--- src/rtl/peripheral_bus_pkg.sv ---
// Shared definitions for the peripheral bus arbiter.
// Holds the bus widths and the arbiter FSM state encoding.
// No ports.
package peripheral_bus_pkg;

    localparam int ADDR_W = 12;
    localparam int DATA_W = 32;
    localparam int BSEL_W = 4;

    typedef enum logic [1:0] {
        ST_IDLE    = 2'd0,
        ST_ACCESS  = 2'd1,
        ST_RESPOND = 2'd2
    } arb_state_e;

endpackage

--- src/rtl/peripheral_bus_rr_select.sv ---
// Two-way round-robin grant with a last-served pointer.
// Ports:
//   clk, rst       - clock, synchronous active-high reset
//   req0_i, req1_i - requester m0 / m1 pending
//   update_i       - record served_i as the last-served requester
//   served_i       - index of the requester just completed
//   grant_valid_o  - at least one request pending
//   grant_idx_o    - winning requester (0 = m0, 1 = m1)
module peripheral_bus_rr_select
    import peripheral_bus_pkg::*;
(
    input  logic clk,
    input  logic rst,
    input  logic req0_i,
    input  logic req1_i,
    input  logic update_i,
    input  logic served_i,
    output logic grant_valid_o,
    output logic grant_idx_o
);

    // Reset to m1 so that m0 wins the first tie.
    logic last_q;

    always_ff @(posedge clk) begin
        if (rst) begin
            last_q <= 1'b1;
        end else if (update_i) begin
            last_q <= served_i;
        end
    end

    always_comb begin
        grant_valid_o = req0_i | req1_i;
        grant_idx_o   = 1'b0;
        if (req0_i && req1_i) begin
            grant_idx_o = ~last_q;
        end else if (req1_i) begin
            grant_idx_o = 1'b1;
        end
    end

endmodule

--- src/rtl/peripheral_bus_arbiter.sv ---
// Two-requester arbiter in front of a shared peripheral register bus.
// One transaction at a time: grant, drive the bus until the peripheral is
// not busy, then return data/error with a one-cycle ack.
// Optional macro: PERIPHERAL_BUS_ARBITER_TIMEOUT_EN aborts an access after
// TIMEOUT_CYCLES consecutive busy cycles with error = 1, data = 0.
// Ports:
//   clk, rst                    - clock, synchronous active-high reset
//   mX_request/we/address/byteSelect/dataWrite - requester X inputs
//   mX_dataRead/ack/error       - requester X response (valid with ack)
//   peripheralBus_*             - shared bus outputs (zero outside ACCESS)
//   peripheralBus_dataRead      - read data from the bus
//   peripheralBus_requestOutput - some register claimed the read
//   peripheralBus_busy          - slow peripheral stall
//
// state      | meaning
// ST_IDLE    | waiting for a request, bus idle
// ST_ACCESS  | latched transaction on the bus, waiting for busy low
// ST_RESPOND | ack pulse to the granted requester
module peripheral_bus_arbiter
    import peripheral_bus_pkg::*;
#(
    parameter int TIMEOUT_CYCLES = 255
) (
    input  logic              clk,
    input  logic              rst,
    input  logic              m0_request,
    input  logic              m0_we,
    input  logic [ADDR_W-1:0] m0_address,
    input  logic [BSEL_W-1:0] m0_byteSelect,
    input  logic [DATA_W-1:0] m0_dataWrite,
    output logic [DATA_W-1:0] m0_dataRead,
    output logic              m0_ack,
    output logic              m0_error,
    input  logic              m1_request,
    input  logic              m1_we,
    input  logic [ADDR_W-1:0] m1_address,
    input  logic [BSEL_W-1:0] m1_byteSelect,
    input  logic [DATA_W-1:0] m1_dataWrite,
    output logic [DATA_W-1:0] m1_dataRead,
    output logic              m1_ack,
    output logic              m1_error,
    output logic              peripheralBus_we,
    output logic              peripheralBus_oe,
    output logic [ADDR_W-1:0] peripheralBus_address,
    output logic [BSEL_W-1:0] peripheralBus_byteSelect,
    output logic [DATA_W-1:0] peripheralBus_dataWrite,
    input  logic [DATA_W-1:0] peripheralBus_dataRead,
    input  logic              peripheralBus_requestOutput,
    input  logic              peripheralBus_busy
);

    if (TIMEOUT_CYCLES < 1 || TIMEOUT_CYCLES > 255) begin : g_bad_timeout
        $error("TIMEOUT_CYCLES must be in 1..255");
    end

    arb_state_e        state_q;
    logic              gnt_q;
    logic              bus_we_q;
    logic              bus_oe_q;
    logic [ADDR_W-1:0] bus_addr_q;
    logic [BSEL_W-1:0] bus_bsel_q;
    logic [DATA_W-1:0] bus_wdata_q;
    logic              ack0_q, ack1_q;
    logic              err0_q, err1_q;
    logic [DATA_W-1:0] rdata0_q, rdata1_q;

    logic              grant_valid;
    logic              grant_idx;
    logic              access_done;
    logic [DATA_W-1:0] resp_data;
    logic              resp_err;

`ifdef PERIPHERAL_BUS_ARBITER_TIMEOUT_EN
    localparam logic [7:0] TIMEOUT_LAST = 8'(TIMEOUT_CYCLES - 1);
    logic [7:0] to_cnt_q;
`endif

    peripheral_bus_rr_select u_rr (
        .clk           (clk),
        .rst           (rst),
        .req0_i        (m0_request),
        .req1_i        (m1_request),
        .update_i      (state_q == ST_RESPOND),
        .served_i      (gnt_q),
        .grant_valid_o (grant_valid),
        .grant_idx_o   (grant_idx)
    );

    // A write never reports a missing register claim.
    always_comb begin
        access_done = !peripheralBus_busy;
        resp_data   = peripheralBus_dataRead;
        resp_err    = !bus_we_q && !peripheralBus_requestOutput;
`ifdef PERIPHERAL_BUS_ARBITER_TIMEOUT_EN
        // to_cnt_q counts busy cycles already spent; this is the last allowed one.
        if (peripheralBus_busy && (to_cnt_q == TIMEOUT_LAST)) begin
            access_done = 1'b1;
            resp_data   = '0;
            resp_err    = 1'b1;
        end
`endif
    end

    always_ff @(posedge clk) begin
        if (rst) begin
            state_q     <= ST_IDLE;
            gnt_q       <= 1'b0;
            bus_we_q    <= 1'b0;
            bus_oe_q    <= 1'b0;
            bus_addr_q  <= '0;
            bus_bsel_q  <= '0;
            bus_wdata_q <= '0;
            ack0_q      <= 1'b0;
            ack1_q      <= 1'b0;
            err0_q      <= 1'b0;
            err1_q      <= 1'b0;
            rdata0_q    <= '0;
            rdata1_q    <= '0;
`ifdef PERIPHERAL_BUS_ARBITER_TIMEOUT_EN
            to_cnt_q    <= '0;
`endif
        end else begin
            case (state_q)
                ST_IDLE: begin
                    if (grant_valid) begin
                        gnt_q       <= grant_idx;
                        bus_we_q    <= grant_idx ? m1_we : m0_we;
                        bus_oe_q    <= grant_idx ? !m1_we : !m0_we;
                        bus_addr_q  <= grant_idx ? m1_address : m0_address;
                        bus_bsel_q  <= grant_idx ? m1_byteSelect : m0_byteSelect;
                        bus_wdata_q <= grant_idx ? m1_dataWrite : m0_dataWrite;
                        state_q     <= ST_ACCESS;
                    end
                end
                ST_ACCESS: begin
                    if (access_done) begin
                        bus_we_q    <= 1'b0;
                        bus_oe_q    <= 1'b0;
                        bus_addr_q  <= '0;
                        bus_bsel_q  <= '0;
                        bus_wdata_q <= '0;
                        ack0_q      <= !gnt_q;
                        ack1_q      <= gnt_q;
                        err0_q      <= !gnt_q && resp_err;
                        err1_q      <= gnt_q && resp_err;
                        rdata0_q    <= gnt_q ? '0 : resp_data;
                        rdata1_q    <= gnt_q ? resp_data : '0;
                        state_q     <= ST_RESPOND;
                    end
`ifdef PERIPHERAL_BUS_ARBITER_TIMEOUT_EN
                    to_cnt_q <= access_done ? 8'd0 : to_cnt_q + 8'd1;
`endif
                end
                ST_RESPOND: begin
                    ack0_q   <= 1'b0;
                    ack1_q   <= 1'b0;
                    err0_q   <= 1'b0;
                    err1_q   <= 1'b0;
                    rdata0_q <= '0;
                    rdata1_q <= '0;
                    state_q  <= ST_IDLE;
                end
                default: state_q <= ST_IDLE;
            endcase
        end
    end

    assign peripheralBus_we         = bus_we_q;
    assign peripheralBus_oe         = bus_oe_q;
    assign peripheralBus_address    = bus_addr_q;
    assign peripheralBus_byteSelect = bus_bsel_q;
    assign peripheralBus_dataWrite  = bus_wdata_q;
    assign m0_ack      = ack0_q;
    assign m1_ack      = ack1_q;
    assign m0_error    = err0_q;
    assign m1_error    = err1_q;
    assign m0_dataRead = rdata0_q;
    assign m1_dataRead = rdata1_q;

endmodule

--- config.mk ---
export PLATFORM = asap7
export DESIGN_NAME = peripheral_bus_arbiter
export DESIGN_NICKNAME = d
export VERILOG_FILES = /design/src/rtl/peripheral_bus_pkg.sv /design/src/rtl/peripheral_bus_rr_select.sv /design/src/rtl/peripheral_bus_arbiter.sv
export SDC_FILE = /design/constraint.sdc
export NUM_CORES = 1
export LEC_CHECK = 0
export ABC_CLOCK_PERIOD_IN_PS = 560
export BUFFER_PORTS_ARGS = -buffer_cell BUFx2_ASAP7_75t_R
export CAP_MARGIN = 20
export CORE_ASPECT_RATIO = 1.4
export CORE_MARGIN = 1
export CORE_UTILIZATION = 40
export CORNER = WC
export DETAILED_ROUTE_END_ITERATION = 6
export HOLD_SLACK_MARGIN = 15.0
export PLACE_DENSITY = 0.75
export SYNTH_ARGS = -nofsm -noshare
export SYNTH_HDL_FRONTEND = slang
export SYNTH_HIERARCHICAL = 1
export SYNTH_MINIMUM_KEEP_SIZE = 0
export SYNTH_SLANG_ARGS = --single-unit
--- constraint.sdc ---
# times in ps, capacitances in fF
create_clock -name clk -period 560 [get_ports clk]
set_input_delay 56 -clock clk [delete_from_list [all_inputs] [get_ports clk]]
set_output_delay 56 -clock clk [all_outputs]
set_load 10 [all_outputs]
### Word-level counts from Yosys, hierarchy flattened

Index checks and enable logic that the tools add are counted.

| word-level totals | value |
|---|---|
| register bits after elaboration | 122 |
| bits of input ports | 136 |
| logic and storage cells | 74 |
| output and inout bits | 118 |

| operators by class | value |
|---|---|
| equal/unequal tests | 4 |
| mux-type cells | 38 |
| reduce and logical (&&, ||, !) cells | 16 |
| bitwise logic cells | 2 |

Operators with widths:

| kind | count |
|---|---|
| $mux 32 | 7 |
| $pmux 32 s2 | 3 |
| $mux 12 | 3 |
| $pmux 12 s2 | 1 |
| $mux 4 | 3 |
| $pmux 1 s2 | 6 |
| $mux 1 | 11 |
| $pmux 4 s2 | 1 |
| $reduce_and 2->1 | 3 |
| $logic_not 1->1 | 5 |
| $logic_and 1x1->1 | 4 |
| $mux 2 | 2 |
| $ne 2x2->1 const B | 2 |
| $pmux 2 s2 | 1 |
| $reduce_bool 2->1 | 2 |
| $reduce_and 3->1 | 1 |
| $eq 2x1->1 const B | 1 |
| $eq 2x2->1 const B | 1 |
| $logic_not 2->1 | 1 |
| $not 1->1 | 1 |
| $or 1x1->1 | 1 |

### Longest topological paths before layout

Gate-level depths: netlist (run 1).

| logic depth | value |
|---|---|
| word-level depth | 5 |
| gate-level depth with buffers | 8 |
| depth with buffers taken out | 6 |

### By module

Netlist (run 1), hierarchy kept.

Modules (own cells, without submodules):

| module | cells each | seq. area each (sq um) | instances | area an instance (sq um) |
|---|---|---|---|---|
| peripheral_bus_arbiter | 620 | 35.284 | 1 | 79.723 |
| peripheral_bus_rr_select | 7 | 0.292 | 1 | 0.787 |

### Least setup slack after synthesis (run 1)

OpenSTA, ideal clock, no wires.

| timing path | value |
|---|---|
| path kind | register to register |
| from | register state_q[0] |
| to | register rdata0_q[0] (netlist: m0_dataRead[0]) |
| path buffers | 3 |
| setup time | 27.4 ps |
| slack | 193.7 ps |
| data arrival time | 339.0 ps |
| data required time | 532.6 ps |
| period minus slack after synthesis | 366.3 ps |
| cell stages (with the launch flop) | 8 |
| cell sequence | DFFHQNx1 > NOR2x2 > AND2x4 > NOR3x2 > BUFx12f > BUFx12f > AO32x1 > BUFx3 |

| on the way | value |
|---|---|
| word-level cells in the longest chain between the ends | 3 |
| elaborated cells on any way between the ends | 6 |
| classes of those cells | eq/ne (3); mux (1); reduce/logical (2) |

Ends and longest elaborated chain:

| what | RTL line | text |
|---|---|---|
| start: declaration | peripheral_bus_arbiter.sv:56 | `arb_state_e state_q;` |
| start signal: assignment | peripheral_bus_arbiter.sv:106 | `state_q <= ST_IDLE;` |
| start signal: assignment | peripheral_bus_arbiter.sv:132 | `state_q <= ST_ACCESS;` |
| start signal: assignment | peripheral_bus_arbiter.sv:148 | `state_q <= ST_RESPOND;` |
| $eq 2x1->1 or $eq 2x2->1 (tied branches) | peripheral_bus_arbiter.sv:123 | `case (state_q)` |
| $ne 2x2->1 (no source line) or $reduce_bool 2->1 (tied branches) | -- |  |
| $reduce_and 2->1 (no source line) | -- |  |
| end signal: assignment | peripheral_bus_arbiter.sv:146 | `rdata0_q <= gnt_q ? '0 : resp_data;` |
| end: declaration | peripheral_bus_arbiter.sv:65 | `logic [DATA_W-1:0] rdata0_q, rdata1_q;` |

Several ways; a longest one is shown, not always the timed one.
A chain may end at the register's enable or synchronous reset.

### Worst setup path after layout (run 1)

| timing path | value |
|---|---|
| from | register u_rr.last_q |
| to | register bus_wdata_q[9] (netlist: peripheralBus_dataWrite[9]) |

| on the way | value |
|---|---|
| word-level cells in the longest chain between the ends | 5 |

Ends and longest elaborated chain:

| what | RTL line | text |
|---|---|---|
| start: declaration | peripheral_bus_rr_select.sv:23 | `logic last_q;` |
| start signal: assignment | peripheral_bus_rr_select.sv:29 | `last_q <= served_i;` |
| $not 1->1 | peripheral_bus_rr_select.sv:37 | `grant_idx_o = ~last_q;` |
| $mux 1 | peripheral_bus_rr_select.sv:36 | `if (req0_i && req1_i) begin` |
| named net grant_idx | peripheral_bus_arbiter.sv:68 | `logic grant_idx;` |
| $mux 32 | peripheral_bus_arbiter.sv:131 | `bus_wdata_q <= grant_idx ? m1_dataWrite : m0_dataWrite;` |
| $mux 32 | peripheral_bus_arbiter.sv:125 | `if (grant_valid) begin` |
| $pmux 32 s2 | peripheral_bus_arbiter.sv:123 |  |
| end signal: assignment | peripheral_bus_arbiter.sv:131 |  |
| end: declaration | peripheral_bus_arbiter.sv:62 | `logic [DATA_W-1:0] bus_wdata_q;` |

The timed path passes the listed nets, and every way through them passes these cells. The select of a mux whose other input is x is not followed.

==> flow_summary.toml, run 1 <==
[worst_setup_path]
cp_max_fo = 29
timing.critical_path.from_type = "flop"
required_arrival_time_at_the_worst_endpoint_ps = 660
worstPathArrival_ps = 593
endpoint_kind = "flop"
worstSetupPathType = "reg2reg"

[cells_and_area]
final_net_count = 1160
num_antenna_cells = 0
drive_gt1_share_pct = 56.7
postLayoutCoreUtil_pct = 59.3
stdcell_area_um2 = 117
area.growth.synth_to_final_pct = 44.9

[floorplanning]
floorplan.initialDensity_pct = 41.0
fp.dieH_um = 18.8
boundaryPins = 254
design.die.area_um2 = 263
core_um2 = 197
dieWidth_um = 14.0
placement_rows = 61

[drt]
route.detailed.vias_per_inst = 5.96
dr_total_vias = 6907
postRouteWirelength_um = 2050
detailedRoute.firstIterationViolations = 158
dr.pass1.iters = 6
m2_length_um = 602
drt.antenna.violating_nets = 0
post_drt_wl_per_cell_um = 1.77
drcViolationCount = 0
m4WireLength_um = 249
m3_wirelength_um = 1040

[logic_synthesis]
post_synth_instance_area_um2 = 80.5
dominantRegCellSynth = "DFFHQNx1_ASAP7_75t_R"
netlist.top_cell.by_area = "DFFHQNx1_ASAP7_75t_R"
synthesis.area_per_instance_um2 = 0.128
ys_async_sr_fraction_pct = 0
synth_cells = 627
netlist_top_cells_area = "DFFHQNx1_ASAP7_75t_R (44%), AO32x1_ASAP7_75t_R (9.6%), INVx1_ASAP7_75t_R (6.7%)"
synth_top_area_share_pct = 44.2
yosysSeqAreaShare_pct = 44.2
cell_variety_after_synth = 27
synth-warning-count = 33
mappedNetlistNets = 763
synth-seq-cells = 122

[timing]
maxClockFrequency_mhz = 2030
fin_crit_ps = 493
clock_skew_ps = 6.95
setup-violations-final = 0
finalMaxSlewViolations = 0
worst_slack_ps = 66.6
fin_setup_tns_ps = 0
slew_headroom_pct = 32.7
final_hold_violation_count = 0
timing_worst_slew_pin_value_ps = 215
rsz0062_at_grt = "no"
final_min_period_over_clock_period_pct = 88.1

[placement]
detailedPlace.worstSlack_ps = 126
portBuffers = 253
dpl-instance-area_um2 = 93.7
post-dp-hpwl_um = 1330
place_congestion = 0.546

[clocking]
htree_num_levels = 4
cts.repair_timing.setup_buffer_count = 0
cts_max_path_buffers = 2
path_clk_slew_ps = 21
source_to_sink_clock_delay_at_the_later_pin_of_the_worst_skew_pair_ps = 121
cts-resized-gates = 0
cts_inserted_buffers = 17
clockRootBuffer = "BUFx4_ASAP7_75t_R"
clock_sinks = 122
tritoncts = "built"

[pwr]
ir_drop_mv = 2.16
leakage_power_summed_over_all_cells_nw = 1550
power.total_w = 0.000643
powerDensity_nw_per_um2 = 5510

[flow_run]
maxCapViolCount = 0

[grt]
grt_overall_usage_pct = 9.30
globalRoute.totalOverflow = 0
grt_pass1_wl_um = 3100
first_global_vias = 6740
grt_start_max_net_pins = 70

[status]
outcome = "complete, no violations"

[hold_path]
worst_hold_path_type = "in2reg"
## synthesized netlist by cell type (2+ instances only)
library cell / n
AO21x1_ASAP7_75t_R: 27
DFFHQNx1_ASAP7_75t_R: 122
BUFx3_ASAP7_75t_R: 45
NAND2x1_ASAP7_75t_R: 2
BUFx4f_ASAP7_75t_R: 3
NOR2x1_ASAP7_75t_R: 16
NAND2x2_ASAP7_75t_R: 2
OAI22x1_ASAP7_75t_R: 36
OA21x2_ASAP7_75t_R: 5
INVx1_ASAP7_75t_R: 124
BUFx12f_ASAP7_75t_R: 6
AND3x1_ASAP7_75t_R: 18
AND2x2_ASAP7_75t_R: 50
OA211x2_ASAP7_75t_R: 3
AOI21x1_ASAP7_75t_R: 35
BUFx2_ASAP7_75t_R: 56
NOR3x1_ASAP7_75t_R: 2
AO32x1_ASAP7_75t_R: 66
## per-stage QoR
stage                     std cells  hold slack [ps]
after floorplan                 627             67.5
after global placement          904             76.6
after detailed placement        904             76.9
after CTS                      1124            -31.1
after global routing           1159             16.6
final                          1159             23.9
## flip-flops by register name, indices dropped and copies added (netlist names)
register,cells
gnt_q,1
m0_ack,1
m0_dataRead,32
m0_error,1
m1_ack,1
m1_dataRead,32
m1_error,1
peripheralBus_address,12
peripheralBus_byteSelect,4
peripheralBus_dataWrite,32
peripheralBus_oe,1
peripheralBus_we,1
state_q,2
u_rr/last_q,1
## layout make-up
type,count,area (um^2)
Clock inverter,6,0.831
Clock buffer,26,5.82
Fill cell,895,79.9
Timing Repair Buffer,488,35.8
Sequential cell,122,35.6
Multi-Input combinational cell,269,29.4
Inverter,126,5.58
Tap cell,122,3.56
## layout by cell type (no fill, tap or decap), drive strengths merged
cell / netlist / final
BUF: 110 / 514
INV: 126 / 131
DFFHQN: 122 / 122
AO32: 66 / 66
AND2: 52 / 52
OAI22: 36 / 36
AOI21: 35 / 35
AO21: 27 / 27
AND3: 18 / 18
NOR2: 17 / 17
OA21: 5 / 5
NAND2: 4 / 4
OA211: 3 / 3
NOR3: 3 / 3
OAI21: 1 / 1
CKINVDC: 0 / 1
OR2: 1 / 1
OR3: 1 / 1
## repair_timing
action | CTS | global route
hold buffers | 188 | 35
hold endpoints to repair | 117 | 31
setup endpoints to repair | 0 | 0
## per-layer routing
metal / track usage, % / up-vias / part of all wire, %
M3: 20.0 / 497 / 51
M1: - / 2815 / -
M4: 5.19 / 155 / 12
M5: 4.82 / 0 / 7.7
M7: 0 / - / 0
M2: 15.6 / 3440 / 29
M6: 0 / 0 / 0
## critical path, stage by stage (launching register included)
cell                  delay (ps)
DFFHQNx1_ASAP7_75t_R          85
OA21x2_ASAP7_75t_R            81
INVx3_ASAP7_75t_R             92
BUFx6f_ASAP7_75t_R            76
AOI21x1_ASAP7_75t_R           29
BUFx2_ASAP7_75t_R             36
OAI22x1_ASAP7_75t_R           19
BUFx2_ASAP7_75t_R             36
## power breakdown
part	leakage [nW]	switching (W)	total, W	internal [W]
Sequential	321	0.00000733	0.000229	0.000221
Clock	133	0.0000888	0.000266	0.000177
Combinational	1100	0.0000879	0.000148	0.0000585
## worst paths after layout
kind	from	end	slack, ps	cells after the start
min reg2reg	peripheralBus_oe	peripheralBus_oe	79	1
max reg2reg	u_rr/last_q	peripheralBus_dataWrite[9]	67	7
min	peripheralBus_busy	state_q[0]	24	4
max	u_rr/last_q	peripheralBus_dataWrite[9]	67	7
## kinds of logic (layout without fill, tap and decap cells)
| kind of cell | count (synthesis) | in the layout | synth area share [%] |
|---|---|---|---|
| AOI/OAI and AO/OA | 173 | 173 | 25.3 |
| buffers and inverters | 236 | 646 | 19.3 |
| DFF | 122 | 122 | 44.2 |
| and+or+nand+nor | 96 | 96 | 11.3 |
Note: power is estimated with default switching activity, not from simulation.
==> run 2, diff against run 1 <==
--- a/config.mk
+++ b/config.mk
@@ -14,9 +14,7 @@
 export CORNER = WC
 export DETAILED_ROUTE_END_ITERATION = 6
 export HOLD_SLACK_MARGIN = 15.0
-export PLACE_DENSITY = 0.75
+export PLACE_DENSITY = 0.74
 export SYNTH_ARGS = -nofsm -noshare
 export SYNTH_HDL_FRONTEND = slang
-export SYNTH_HIERARCHICAL = 1
-export SYNTH_MINIMUM_KEEP_SIZE = 0
 export SYNTH_SLANG_ARGS = --single-unit
==> run 2 against run 1 <==
- sequential cell count stayed put
- fmax is 7.3% higher
- first-iteration DRC count is 83% higher
- non-clock buffer count is 95 lower
- clock power is 10% lower
- via count is 10% higher
- design area is 0.69% higher
- highest routed layer unchanged
- critical path type unchanged
- clock-buffer cell count is 6 lower
- die area is 8.3% higher
- critical path depth is 1 lower
- register-to-register slack better by 33 ps
- total power is 8.1% lower
==> flow_summary.toml, run 2 <==
[timing]
fin_crit_ps = 460
setup-violations-final = 0
clock_skew_ps = 7.49
finalHoldWorstSlack_ps = 25.5
timing_worst_slew_pin_value_ps = 242
finalMaxSlewViolations = 0
final_min_period_over_clock_period_pct = 82.1
rsz0062_at_grt = "no"
slew_headroom_pct = 24.5
fin_setup_tns_ps = 0
maxClockFrequency_mhz = 2170
worst_slack_ps = 100
final_hold_violation_count = 0

[placement]
post-dp-hpwl_um = 1500
portBuffers = 253
detailedPlace.worstSlack_ps = 146
place_congestion = 0.568

[cells_and_area]
area.growth.synth_to_final_pct = 33.1
layout_commonest_cell = "BUFx2_ASAP7_75t_R"
mostFrequentLayoutCells = "BUFx2_ASAP7_75t_R (386), DFFHQNx1_ASAP7_75t_R (121), INVx1_ASAP7_75t_R (120), OR3x1_ASAP7_75t_R (69), AOI21x1_ASAP7_75t_R (69)"
drive_gt1_share_pct = 46.9
fillerInstances = 1059
final_net_count = 1165
num_antenna_cells = 0

[clocking]
cts-resized-gates = 0
clock_sinks = 122
tritoncts = "built"
clockRootBuffer = "BUFx4_ASAP7_75t_R"
cts_max_path_buffers = 2
htree_num_levels = 4
source_to_sink_clock_delay_at_the_later_pin_of_the_worst_skew_pair_ps = 122
cts.repair_timing.setup_buffer_count = 0
path_clk_slew_ps = 24
cts_inserted_buffers = 17

[floorplanning]
fp.dieH_um = 19.6
boundaryPins = 254
design.die.area_um2 = 285
core_um2 = 216
placement_rows = 64
floorplan.initialDensity_pct = 40.9
dieWidth_um = 14.5

[worst_setup_path]
worst_r2r_startpoint = "state_q[0]"
worstSetupPathType = "reg2reg"
path_cells = "NOR2x1, AND2x2, BUFx5, OR3x1, AOI21x1, BUFx2"
startpoint = "state_q[0]"
cp_max_fo = 46
critPathSlowestCell = "DFFHQNx1_ASAP7_75t_R"
worstPathArrival_ps = 562
cp.buffers_inverters = 2
endpoint_kind = "flop"
required_arrival_time_at_the_worst_endpoint_ps = 662
timing.critical_path.from_type = "flop"
timing.critical_path.max_delay_family = "simple AND/OR/NAND/NOR gates"
rrSetupSlack_ps = 100
cpPeakStageDelay_ps = 97

[hold_path]
min_from = "peripheralBus_dataRead[16]"
worst_hold_path_type = "in2reg"

[logic_synthesis]
synthesized_area_fraction_occupied_by_ao_oa_aoi_and_oai_cells_pct = 28.1
dominantRegCellSynth = "DFFHQNx1_ASAP7_75t_R"
synth_top_area_share_pct = 40.3
netlist_top_cells_area = "DFFHQNx1_ASAP7_75t_R (40%), AOI21x1_ASAP7_75t_R (9.1%), OR3x1_ASAP7_75t_R (6.8%)"
post_synth_instance_area_um2 = 88.2
synth_comb_area_leader = "compound AO/OA/AOI/OAI gates"
adder_cell_fraction_of_synth_area_pct = 0
synth-seq-cells = 122
xor_xnor_fraction_of_synth_area_pct = 0
synth-simple-area-share_pct = 14.6
synth-warning-count = 1
yosys-top-cells-count = "DFFHQNx1_ASAP7_75t_R (122), INVx1_ASAP7_75t_R (121), AOI21x1_ASAP7_75t_R (69), OR3x1_ASAP7_75t_R (69), NAND2x1_ASAP7_75t_R (65)"
cell_variety_after_synth = 21
synth_cells = 733
synthesis.area_per_instance_um2 = 0.120
yosysSeqAreaShare_pct = 40.3
netlist.top_cell.by_area = "DFFHQNx1_ASAP7_75t_R"
mappedNetlistNets = 869
ys_async_sr_fraction_pct = 0
post-synth-top-count-cell = "DFFHQNx1_ASAP7_75t_R"

[grt]
grt_pass1_wl_um = 3460
grt_overall_usage_pct = 9.25
grt_start_max_net_pins = 52
first_global_vias = 7383
globalRoute.totalOverflow = 0

[drt]
drcViolationCount = 0
drt.antenna.violating_nets = 0
dr_total_vias = 7622
postRouteWirelength_um = 2200
dr.pass1.iters = 4
post_drt_wl_per_cell_um = 1.88
detailedRoute.firstIterationViolations = 289
route.detailed.vias_per_inst = 6.51

[pwr]
powerDensity_nw_per_um2 = 5030
power.total_w = 0.000591
leakage_power_summed_over_all_cells_nw = 1540
ir_drop_mv = 2.16

[status]
outcome = "complete, no violations"

[flow_run]
maxCapViolCount = 0
[run 2: changes by cell type in the layout (fill, tap and decap cells not counted), moves of 12 or more]
cell	delta
AOI21x1_ASAP7_75t_R	+34
AND3x1_ASAP7_75t_R	-15
OAI22x1_ASAP7_75t_R	-36
BUFx2_ASAP7_75t_R	-97
NOR2x1_ASAP7_75t_R	-12
OA211x2_ASAP7_75t_R	+46
AND2x2_ASAP7_75t_R	-46
AO21x1_ASAP7_75t_R	+23
OR3x1_ASAP7_75t_R	+68
NAND2x1_ASAP7_75t_R	+63
AO32x1_ASAP7_75t_R	-16
[run 2: layout make-up]
class,count,area (um^2),area share (%)
Sequential cell,122,35.6,30.3
Clock buffer,20,4.45,3.79
Clock inverter,12,1.63,1.39
Inverter,123,5.42,4.62
Tap cell,128,3.73,3.18
Timing Repair Buffer,393,28.9,24.6
Multi-Input combinational cell,372,37.7,32.1
[run 2: metal layers]
metal	track usage, %	wire length (um)	vias up
M7	0	0	-
M6	0	0	0
M5	3.36	114	0
M4	5.54	299	137
M3	18.0	1030	570
M2	18.5	757	3898
M1	-	-	3017
[run 2: logic make-up after synthesis]
kind of cell	count (synthesis)
flip-flops	122
AO/OA/AOI/OAI	225
AND/OR/NAND/NOR	147
buffers and inverters	239
[run 2: timing repair]
| action | CTS | global route |
|---|---|---|
| hold buffers | 125 | 2 |
| endpoints found under the hold margin | 118 | 3 |
| setup endpoints to repair | 0 | 0 |
[run 2: metrics by stage]
step	utilization [%]	instances	instance area, um^2
6_report	54.5	1170	117
5_1_grt	54.5	1170	117
2_1_floorplan	-	733	88.2
4_1_cts	54.4	1168	117
3_5_place_dp	47.4	1011	102
3_3_place_gp	47.4	1011	102
[run 2: worst paths after layout]
check	endpoint	cells past startpoint
min	m0_dataRead[16]	5
max	m1_dataRead[21]	6
min reg2reg	peripheralBus_byteSelect[0]	2
max reg2reg	m1_dataRead[21]	6
[run 2: report_power, final]
part | leakage [nW] | internal [W] | switching (W)
sequential | 321 | 0.000219 | 0.00000428
combinational | 1110 | 0.0000477 | 0.0000790
clock | 114 | 0.000143 | 0.0000966
[run 2: tightest hold or removal path, delay by kind of cell]
family | cells | cell delay, ps
compound gates | 1 | 15
buf+inv | 3 | 78
simple gates | 1 | 19
